[src/rtl/adder_sched_pkg.sv]
// Shared types and constants for the slice-serial adder scheduler.
package adder_sched_pkg;
   localparam int SLICE_W      = 3;
   localparam int N_SLICES_DEF = 4;

   typedef enum logic [1:0] {
      IDLE = 2'd0,
      RUN  = 2'd1,
      DONE = 2'd2
   } state_t;
endpackage

[src/rtl/rr_arbiter2.sv]
// Two-requester round-robin grant: a lone requester wins outright, a tie
// goes to whichever requester was not granted last.
module rr_arbiter2 (
   input  logic [1:0] valid,
   input  logic       last,
   input  logic       enable,
   output logic [1:0] grant
);
   // One-hot grant, all zero when not enabled.
   always_comb begin
      grant = 2'b00;
      if (enable) begin
         if (valid == 2'b11) grant = last ? 2'b01 : 2'b10;
         else                grant = valid;
      end
   end
endmodule

[src/rtl/adder_scheduler.sv]
// Time-multiplexes one external 3-bit adder across W-bit additions for two
// requesters: one slice per cycle, LSB slice first, carry rippled through a
// register between cycles.
module adder_scheduler
   import adder_sched_pkg::*;
#(
   parameter int N_SLICES = N_SLICES_DEF
) (
   input  logic                        clk,
   input  logic                        rst,
   input  logic                        req0_valid,
   input  logic                        req1_valid,
   output logic                        req0_ready,
   output logic                        req1_ready,
   input  logic [SLICE_W*N_SLICES-1:0] req0_a,
   input  logic [SLICE_W*N_SLICES-1:0] req0_b,
   input  logic [SLICE_W*N_SLICES-1:0] req1_a,
   input  logic [SLICE_W*N_SLICES-1:0] req1_b,
   input  logic                        req0_cin,
   input  logic                        req1_cin,
   output logic                        rsp_valid,
   input  logic                        rsp_ready,
   output logic [SLICE_W*N_SLICES-1:0] rsp_sum,
   output logic                        rsp_cout,
   output logic                        rsp_id,
   output logic [SLICE_W-1:0]          add_a,
   output logic [SLICE_W-1:0]          add_b,
   output logic                        add_cin,
   input  logic [SLICE_W-1:0]          add_sum,
   input  logic                        add_cout,
   output logic                        busy
);
   localparam int W  = SLICE_W * N_SLICES;
   localparam int KW = (N_SLICES > 1) ? $clog2(N_SLICES) : 1;
   localparam logic [KW-1:0] K_LAST = KW'(N_SLICES - 1);

   state_t          state;
   logic [KW-1:0]   k;
   logic [W-1:0]    a_q, b_q;
   logic            carry;
   logic            last;
   logic [1:0]      grant;

   rr_arbiter2 u_arb (
      .valid  ({req1_valid, req0_valid}),
      .last   (last),
      .enable (state == IDLE),
      .grant  (grant)
   );

   assign req0_ready = grant[0];
   assign req1_ready = grant[1];
   assign rsp_valid  = (state == DONE);
   assign busy       = (state != IDLE);

   // Present the current slice to the shared adder; quiet outside RUN.
   always_comb begin
      add_a   = '0;
      add_b   = '0;
      add_cin = 1'b0;
      if (state == RUN) begin
         add_a   = a_q[SLICE_W*int'(k) +: SLICE_W];
         add_b   = b_q[SLICE_W*int'(k) +: SLICE_W];
         add_cin = carry;
      end
   end

   // Accept / slice-step / respond FSM; the result lives in rsp_sum directly.
   always_ff @(posedge clk) begin
      if (rst) begin
         state    <= IDLE;
         k        <= '0;
         carry    <= 1'b0;
         a_q      <= '0;
         b_q      <= '0;
         rsp_sum  <= '0;
         rsp_cout <= 1'b0;
         rsp_id   <= 1'b0;
         last     <= 1'b1;
      end else begin
         case (state)
            IDLE: begin
               if (|grant) begin
                  a_q    <= grant[1] ? req1_a   : req0_a;
                  b_q    <= grant[1] ? req1_b   : req0_b;
                  carry  <= grant[1] ? req1_cin : req0_cin;
                  rsp_id <= grant[1];
                  k      <= '0;
                  state  <= RUN;
               end
            end
            RUN: begin
               rsp_sum[SLICE_W*int'(k) +: SLICE_W] <= add_sum;
               carry <= add_cout;
               if (k == K_LAST) begin
                  k        <= '0;
                  rsp_cout <= add_cout;
                  state    <= DONE;
               end else begin
                  k <= k + KW'(1);
               end
            end
            DONE: begin
               if (rsp_ready) begin
                  last  <= rsp_id;
                  state <= IDLE;
               end
            end
            default: state <= IDLE;
         endcase
      end
   end
endmodule

[config.mk]
export PLATFORM = asap7
export DESIGN_NAME = adder_scheduler
export DESIGN_NICKNAME = d
export VERILOG_FILES = /design/src/rtl/adder_sched_pkg.sv /design/src/rtl/rr_arbiter2.sv /design/src/rtl/adder_scheduler.sv
export SDC_FILE = /design/constraint.sdc
export NUM_CORES = 1
export LEC_CHECK = 0
export ABC_AREA = 0
export CAP_MARGIN = 20
export CORE_UTILIZATION = 57
export CORNER = WC
export DETAILED_ROUTE_END_ITERATION = 10
export DONT_BUFFER_PORTS = 1
export PLACE_DENSITY = 0.78
export SLEW_MARGIN = 20
export SYNTH_ARGS = -nofsm -noshare
export SYNTH_HDL_FRONTEND = slang
export SYNTH_HIERARCHICAL = 1
export SYNTH_MINIMUM_KEEP_SIZE = 0
export SYNTH_SLANG_ARGS = --single-unit
export TNS_END_PERCENT = 20
[constraint.sdc]
# times in ps, capacitances in fF
create_clock -name clk -period 430 [get_ports clk]
set_clock_uncertainty 20 [all_clocks]
set_input_delay 64.5 -clock clk [delete_from_list [all_inputs] [get_ports clk]]
set_output_delay 64.5 -clock clk [all_outputs]
set_load 2 [all_outputs]
==> results of run 1 <==
[worst min path at each step]
stage               from                     to  slack (ps)
2_1_floorplan        rst  state[1]$_SDFFE_PP0P_          36
3_3_place_gp         rst  state[1]$_SDFFE_PP0P_          38
3_5_place_dp         rst  state[1]$_SDFFE_PP0P_          38
4_1_cts         req0_cin     carry$_SDFFE_PP0P_           1
5_1_grt        req0_a[1]    a_q[1]$_SDFFE_PP0P_         0.2
6_report        req0_cin     carry$_SDFFE_PP0P_           3
[layout make-up]
| cell class | count | area [um2] |
|---|---|---|
| fillers | 382 | 26.2 |
| multi-input cells | 191 | 19.1 |
| flip-flops and latches | 44 | 12.8 |
| repair buffers | 41 | 4.01 |
| well taps | 60 | 1.75 |
| inverters | 37 | 1.74 |
| clock buffers | 8 | 0.889 |
[power breakdown]
| part | switching (mW) | internal, mW | leakage (nW) |
|---|---|---|---|
| sequential | 0.00630 | 0.107 | 120 |
| clock | 0.0297 | 0.0279 | 15.1 |
| combinational | 0.0274 | 0.0330 | 397 |
| total | 0.0635 | 0.168 | 532 |
[registers in the layout, indices dropped and copies added (netlist names)]
name and flops:
k 2, rsp_id 1, state 2, rsp_sum 12, rsp_cout 1, a_q 12
carry 1, b_q 12, last 1
[cell families after synthesis]
family                 count (synthesis)  synth area share
AO/OA/AOI/OAI                         92             0.257
buffers and inverters                 91             0.179
flip-flops                            44             0.332
AND/OR/NAND/NOR                       99             0.232
[through the flow]
step	cells	utilization	setup TNS, ps	instance area (um2)
finish	381	0.607	-118	40.3
floorplan	326	-	-940	38.7
global route	381	0.607	-386	40.3
global placement	348	0.555	-0.119	36.9
CTS	372	0.591	-90.5	39.3
detailed placement	348	0.555	-10.2	36.9
[placed cells by master, fill, tap and decap left out, types with 2 or more instances in the layout]
| cell | n |
|---|---|
| AND3x1 | 2 |
| BUFx12f | 3 |
| BUFx4f | 2 |
| INVx2 | 4 |
| BUFx3 | 3 |
| AOI211x1 | 2 |
| INVx1 | 32 |
| OA21x2 | 12 |
| AND2x2 | 32 |
| BUFx2 | 34 |
| DFFHQNx1 | 43 |
| NOR2x1 | 7 |
| BUFx10 | 2 |
| NAND2x2 | 2 |
| BUFx6f | 5 |
| NAND2x1 | 45 |
| AND4x1 | 3 |
| OR3x1 | 2 |
| OA211x2 | 45 |
| AOI21x1 | 3 |
| AO21x1 | 27 |
[metal layers]
layer,track usage,vias up,share of wire
M7,0,-,0
M2,0.161,1282,0.36
M1,-,1031,-
M4,0.0425,45,0.12
M3,0.158,142,0.45
M5,0.0329,0,0.064
M6,0,0,0
[worst register-to-register path, stage by stage, from the launching register on]
cell and delay, ps:
DFFHQNx1 94, BUFx3 39, NAND2x2 17, INVx2 19, OA211x2 65, NOR2x2 21, OR2x6 49, BUFx6f 43
NAND2x1 13, OA211x2 52
[repair_timing]
action	CTS	global route
endpoints found under the hold margin	18	7
pin swaps	0	6
gates resized for setup	9	6
gates cloned	0	1
setup buffers	3	1
setup endpoints to repair	32	33
hold buffers	13	7
==> summary.txt, run 1 <==
Outcome
  – Status: finished with violations
  – Failing checks: setup timing

Final layout
  – Antenna cells: 0
  – Area Growth Syn to Fin: 4.30%
  – Nets: 379
  – Layout cell share with drive strength beyond 1: 0.470

STA
  – Final worst-path cycle share: 1.03
  – Setup ws final: -11.8 ps
  – Final Setup Violations: 24
  – Final Hold Slack: 2.91 ps
  – Relative slew margins: 0.683
  – Worst Tran Pin Value: 102 ps
  – Final worst path period need: 442 ps
  – Fin. max-slew vios: 0
  – FMAX: 2.26 GHz
  – Unrepaired setup endpoints after global routing: yes
  – Final Hold Fails: 0

Synth
  – Post-synthesis area per instance: 0.119 um2
  – Yosys cell types: 29
  – Post-synth ARST share: 0
  – Top_reg_cell synth: DFFHQNx1
  – Cells after synthesis: 326
  – Synth area leader: DFFHQNx1
  – Top cell types by occurrence after synthesis: 46 x NAND2x1, 45 x OA211x2, 44 x DFFHQNx1
  – Yosys warning count: 33
  – Area contributors post-synth: DFFHQNx1 33%, OA211x2 14%, NAND2x1 10%, AND2x2 7.2%, AO21x1 6.1%
  – Post-synth top area share: 0.332
  – Top-count cell post-synth: NAND2x1
  – Synthesized flop and latch total: 44
  – Sequential area share after synthesis: 0.332
  – Post-Syn Nets: 385
  – Post-Syn Area: 38.7 um2

Place
  – Input/output buffers: 0
  – Post-detail-place hpwl: 496 um
  – Post-placement setup slack: -9.78 ps
  – Routability Congestion: 0.525

GRT
  – GR Overflow Total: 0
  – Vias in the first global route: 2394
  – Largest net degree at the start of global routing: 31
  – First-pass GRT wire length: 1060 um
  – GRT Overall Usage: 0.0805

Die
  – Row count: 30
  – Core box area: 66.5 um2
  – Die H: 10.2 um
  – Initial Util: 0.582
  – Die area: 105 um2
  – I/O Pins: 84
  – Die Wd: 10.2 um

Pwr
  – Final total power: 232 uW
  – Peak supply drop: 1.65 mV
  – Pwr dens: 5760 nW/um2
  – Leak Pwr: 532 nW

Detailed routing
  – Antenna Violating Nets Remaining: 0
  – Vias: 2500
  – M3 Wirelength: 314 um
  – DR iter-0 viols: 87
  – WL M4: 80 um
  – First-pass DRT Iterations: 2
  – WL final: 692 um
  – Drt drc: 0
  – WL/cell: 1.82 um
  – Vias per inst: 6.56
  – DRT M2 WL: 252 um

Worst setup path
  – WP data required: 346 ps
  – Critical Path Source: k[1]$_SDFFE_PP0P_
  – Slowest stage delay, CP: 116 ps
  – Worst r2r src: state[0]$_SDFFE_PP0P_
  – Critical path peak fanout: 8
  – Startpoint Class: flip-flop
  – Critical Path End: add_a[0]
  – R2R setup slack: -5 ps
  – CP top delay family: flip-flops
  – Worst Reg2Reg Path Length in Cells: 9
  – CP max-delay cell: DFFHQNx2
  – CP Depth: 4
  – Crit-path cells: BUFx6f > NAND2x1 > OA211x2 > OA21x2
  – Setup crit end kind: output port
  – WS Path Type: flip-flop to output port
  – Crit path arrival time: 357 ps
  – R2r endpoint: b_q[11]$_SDFFE_PP0P_
  – Critical path buffers and inverters: 1

Flow run
  – Max cap viols: 0

Min path
  – Cells on Worst Hold Path: 3
  – Hold Path Class: input port to flip-flop

Clocking
  – CTS Sinks: 44
  – Max clock buf depth: 2
  – CTS tree: done
  – CTS buffer count: 5
  – Root Buffer: BUFx2
  – Worst-skew pair later-pin latency: 82 ps
  – Htree depth: 2
  – Reg clk slew, reported paths: 64 ps
(Power assumes the default switching activity.)
==> inputs of run 2 (changes only) <==
Settings changed: RECOVER_POWER from default to 100.
==> summary.txt, run 2 (same netlist as run 1, synthesis figures left out) <==
Place
  – Dpl cell area: 36.9 um2 (unchanged)
  – Post-placement setup slack: -9.78 ps (unchanged)
  – Input/output buffers: 0 (unchanged)
  – Routability Congestion: 0.525 (unchanged)
  – Post-detail-place hpwl: 496 um (unchanged)

STA
  – Final worst-path cycle share: 1.03 (+0.00141)
  – Fin Setup TNS: -185 ps (-66.5 ps)
  – Setup ws final: -12.4 ps (-0.607 ps)
  – Worst Tran Pin Value: 104 ps (+2.09 ps)
  – Unrepaired setup endpoints after global routing: yes
  – Relative slew margins: 0.676 (-0.00654)
  – FMAX: 2.26 GHz (-0.14%)
  – Final Setup Violations: 26 (+8.3%)
  – Final Hold Fails: 0 (unchanged)
  – Fin. max-slew vios: 0 (unchanged)
  – Final worst path period need: 442 ps (+0.607 ps)
  – Final Hold Slack: 2.70 ps (-0.214 ps)

Worst setup path
  – R2R setup slack: -8 ps (-3 ps)
  – CP max-delay cell: DFFHQNx2
  – Startpoint Class: flip-flop
  – Critical path peak fanout: 8 (unchanged)
  – WS Path Type: flip-flop to output port
  – Crit path arrival time: 358 ps (about the same)
  – Setup crit end kind: output port
  – WP data required: 346 ps (about the same)
  – Crit-path cells: BUFx6f > NAND2x1 > OA211x2 > OA21x2
  – Slowest stage delay, CP: 117 ps (about the same)

GRT
  – Largest net degree at the start of global routing: 31 (unchanged)
  – GRT Overall Usage: 0.0805 (unchanged)
  – First-pass GRT wire length: 1060 um (unchanged)
  – GR Overflow Total: 0 (unchanged)
  – Vias in the first global route: 2394 (unchanged)

Final layout
  – Biggest regs: a_q x12, b_q x12, rsp_sum x12
  – Layout cell share with drive strength beyond 1: 0.464 (-0.00623)
  – Final Cell Area: 40.1 um2 (-0.51%)
  – Layout Utilization: 0.604 (-0.00307)
  – Area Growth Syn to Fin: 3.77%
  – Antenna cells: 0 (unchanged)
  – Nets: 379 (unchanged)
  – Most frequent cells in the layout: 45 x NAND2x1, 45 x OA211x2, 43 x DFFHQNx1

Outcome
  – Failing checks: setup timing
  – Status: finished with violations

Detailed routing
  – WL/cell: 1.82 um (+0.14%)
  – First-pass DRT Iterations: 2 (unchanged)
  – DR iter-0 viols: 68 (-22%)
  – Vias per inst: 6.54 (-0.40%)
  – Antenna Violating Nets Remaining: 0 (unchanged)
  – Drt drc: 0 (unchanged)
  – WL final: 693 um (+0.14%)
  – Vias: 2490 (-0.40%)

Pwr
  – Peak supply drop: 1.65 mV (-0.23%)
  – Pwr dens: 5770 nW/um2 (+0.29%)
  – Leak Pwr: 522 nW (-1.9%)

Clocking
  – CTS buffer count: 5 (unchanged)
  – CTS tree: done
  – Max clock buf depth: 2 (unchanged)
  – Worst-skew pair later-pin latency: 82 ps (about the same)
  – Reg clk slew, reported paths: 64 ps (about the same)
  – Htree depth: 2 (unchanged)
  – CTS Sinks: 44 (unchanged)
  – Root Buffer: BUFx2

Min path
  – Hold Path Class: input port to flip-flop

Die
  – Core box area: 66.5 um2 (unchanged)
  – Die Wd: 10.2 um (unchanged)
  – Die H: 10.2 um (unchanged)
  – Row count: 30 (unchanged)
  – I/O Pins: 84 (unchanged)
  – Die area: 105 um2 (unchanged)
  – Initial Util: 0.582 (unchanged)

Flow run
  – Max cap viols: 0 (unchanged)
[run 2: changes by cell type in the layout (fill, tap and decap cells not counted)]
cell / delta
BUFx3: -1
BUFx6f: +1
INVx1: +2
BUFx12f: -1
INVx2: -1
BUFx2: +1
INVx5: -1
[run 2: worst max-delay path: cells and delay by family (launching register included)]
family                 cells  cell delay [ps]
buffers and inverters      1               46
DFF                        1              117
and+or+nand+nor            1               15
AOI/OAI and AO/OA          2               96
[run 2: report_power, final]
part	switching (mW)	internal (mW)
sequential	0.00630	0.107
clock	0.0296	0.0279
combinational	0.0274	0.0327
[run 2: path summary, 6_finish.rpt]
check        cells after the start                    start                       to
max                              4        k[1]$_SDFFE_PP0P_                 add_a[0]
min                              3                 req0_cin       carry$_SDFFE_PP0P_
max reg2reg                      9    state[0]$_SDFFE_PP0P_     b_q[11]$_SDFFE_PP0P_
min reg2reg                      2  rsp_sum[7]$_SDFFE_PP0P_  rsp_sum[7]$_SDFFE_PP0P_
[run 2: area by class of cell]
type	count	area (um2)
fillers	384	26.4
multi-input cells	191	19.1
flip-flops and latches	44	12.8
repair buffers	41	3.88
well taps	60	1.75
inverters	37	1.66
clock buffers	8	0.889
[run 2: metal layers]
metal | GRT usage | wire length [um]
M2 | 0.161 | 255
M3 | 0.158 | 314
M5 | 0.0329 | 44
M4 | 0.0425 | 79
M6 | 0 | 0
M7 | 0 | 0
[run 2: metrics by stage]
| step | total power [mW] | cells |
|---|---|---|
| 2_1_floorplan | 0.177 | 326 |
| 3_3_place_gp | 0.172 | 348 |
| 3_5_place_dp | 0.172 | 348 |
| 4_1_cts | 0.231 | 372 |
| 5_1_grt | 0.238 | 381 |
| 6_report | 0.232 | 381 |
[run 2: timing repair]
item / 4_1_cts / 5_1_grt
resized for setup: 9 / 6
hold buffers: 13 / 7
pin swaps: 0 / 6
endpoints found under the hold margin: 18 / 7
endpoints found under the setup margin: 32 / 33
cloned: 0 / 1
setup buffers: 3 / 1
==> inputs of run 3 (changes only) <==
Settings changed: CORE_UTILIZATION 57 to 50, GPL_TIMING_DRIVEN from default to 0, PLACE_DENSITY 0.78 to 0.7.
==> summary.txt, run 3 (same netlist as run 1, synthesis figures left out) <==
Place
  – Post-detail-place hpwl: 569 um (+15%)
  – Routability Congestion: 0.531 (+1.0%)
  – Placed insts: 390 (+12%)
  – Input/output buffers: 0 (unchanged)

Clocking
  – CTS tree: done
  – Root Buffer: BUFx2
  – CTS Sinks: 44 (unchanged)
  – Worst-skew pair later-pin latency: 82 ps (about the same)
  – CTS buffer count: 5 (unchanged)
  – Max clock buf depth: 2 (unchanged)
  – Htree depth: 2 (unchanged)
  – Reg clk slew, reported paths: 61 ps (-3 ps)

Worst setup path
  – Critical path peak fanout: 5 (-3)
  – Critical Path Source: state[0]$_SDFFE_PP0P_
  – WP data required: 476 ps (+131 ps)
  – Startpoint Class: flip-flop
  – Setup crit end kind: flip-flop
  – Crit path arrival time: 526 ps (+168 ps)
  – Worst r2r src: state[0]$_SDFFE_PP0P_
  – WS Path Type: flip-flop to flip-flop

STA
  – Final Hold Fails: 0 (unchanged)
  – Unrepaired setup endpoints after global routing: yes
  – Worst Tran Pin Value: 86.9 ps (-16.8 ps)
  – Final worst-path cycle share: 1.11 (+0.0860)
  – Final worst path period need: 479 ps (+37.0 ps)
  – Fin. max-slew vios: 0 (unchanged)
  – Relative slew margins: 0.728 (+0.0525)
  – Final Hold Slack: 5.57 ps (+2.87 ps)
  – Final Setup Violations: 34 (+31%)
  – Setup ws final: -49.4 ps (-37.0 ps)
  – FMAX: 2.09 GHz (-7.7%)

Detailed routing
  – Drt drc: 0 (unchanged)
  – WL final: 751 um (+8.4%)
  – WL/cell: 1.78 um (-2.2%)
  – Vias: 2736 (+9.9%)
  – First-pass DRT Iterations: 3 (+1)
  – Antenna Violating Nets Remaining: 0 (unchanged)
  – Vias per inst: 6.48 (-0.80%)
  – DR iter-0 viols: 58 (-15%)

Die
  – Die H: 10.8 um (+5.4%)
  – Core box area: 75.6 um2 (+14%)
  – Die Wd: 10.8 um (+5.4%)
  – Die area: 116 um2 (+11%)
  – I/O Pins: 84 (unchanged)
  – Row count: 32 (+6.7%)
  – Initial Util: 0.512 (-0.0700)

Final layout
  – Antenna cells: 0 (unchanged)
  – Non-Filler Instances: 422 (+11%)
  – Layout cell share with drive strength beyond 1: 0.517 (+0.0526)
  – Fillers: 426 (+11%)
  – Most frequent cells in the layout: 47 x BUFx2, 46 x NAND2x1, 45 x OA211x2
  – Nets: 416 (+9.8%)
  – Most common cell after layout, fill and taps aside: BUFx2
  – Biggest regs: a_q x12, b_q x12, rsp_sum x12
  – Area Growth Syn to Fin: 12.7%

Pwr
  – Peak supply drop: 1.35 mV (-18%)
  – Pwr dens: 5360 nW/um2 (-7.1%)
  – Final total power: 234 uW (+0.95%)
  – Leak Pwr: 608 nW (+16%)

Outcome
  – Failing checks: setup timing
  – Status: finished with violations

GRT
  – First-pass GRT wire length: 1190 um (+13%)
  – GR Overflow Total: 0 (unchanged)
  – Vias in the first global route: 2681 (+12%)
  – Largest net degree at the start of global routing: 14 (-55%)
  – GRT Overall Usage: 0.0808 (+0.000338)

Min path
  – HP Start: req0_b[8]
  – Hold Path Class: input port to flip-flop

Flow run
  – Max cap viols: 0 (unchanged)
==> run 3: cell types whose count changed in the layout (fill, tap and decap cells not counted), moves of 2 or more <==
cell    delta
BUFx6f     +5
BUFx2     +12
INVx3      +2
BUFx3     +18
BUFx10     -2
==> run 3: stage by stage <==
step / TNS (ps) / setup WS [ps] / area, um2 / util
after global placement: -1673 / -73.6 / 40.6 / 0.537
after CTS: -1523 / -59.4 / 43.5 / 0.575
final: -1222 / -49.4 / 43.6 / 0.577
after detailed placement: -1728 / -76.1 / 40.6 / 0.537
after global routing: -1718 / -61.2 / 43.6 / 0.577
after floorplan: -940 / -47.0 / 38.7 / -
==> run 3: worst max-delay path, cell delays in order (launching register included) <==
cell,delay [ps]
DFFHQNx1,91
BUFx6f,32
NAND2x2,20
INVx2,20
AND3x4,45
BUFx6f,31
NOR2x2,18
OR2x6,47
BUFx4,52
NAND2x1,19
OA211x2,41
BUFx2,25
==> run 3: layout make-up <==
class	count	area, um2	share of cell area
plain buffers	50	5.23	0.120
clock buffers	7	0.598	0.0137
clock inverters	1	0.0729	0.00167
inverters	37	1.69	0.0388
multi-input cells	191	19.1	0.438
flip-flops and latches	44	12.8	0.294
well taps	64	1.87	0.0428
repair buffers	28	2.19	0.0502
==> run 3: metal layers <==
metal  track usage  wire (um)  up-vias
M5          0.0333         44        0
M6               0          0        0
M4          0.0371         93       41
M3           0.150        329      168
M1               -          -     1105
M2           0.178        283     1422
M7               0          0        -
==> run 3: report_power, final <==
group	internal [mW]	switching [mW]	leakage (nW)
logic	0.0421	0.0303	478
registers	0.107	0.00601	120
clock network	0.0168	0.0308	9.55
total	0.166	0.0671	608
==> run 3: worst paths after layout <==
path                                                end  slack, ps  cells after the start
worst max-delay path                a_q[4]$_SDFFE_PP0P_        -49                     11
worst min-delay path                b_q[8]$_SDFFE_PP0P_          6                      2
worst max register to register      a_q[4]$_SDFFE_PP0P_        -49                     11
worst min register to register  rsp_sum[6]$_SDFFE_PP0P_         94                      2
==> run 3: repair_timing <==
| action | CTS | global route |
|---|---|---|
| pin swaps | 4 | 7 |
| setup endpoints to repair | 34 | 38 |
| cloned | 2 | 0 |
| hold buffers | 12 | 7 |
| endpoints found under the hold margin | 11 | 10 |
| setup buffers | 5 | 2 |
| resized for setup | 21 | 3 |
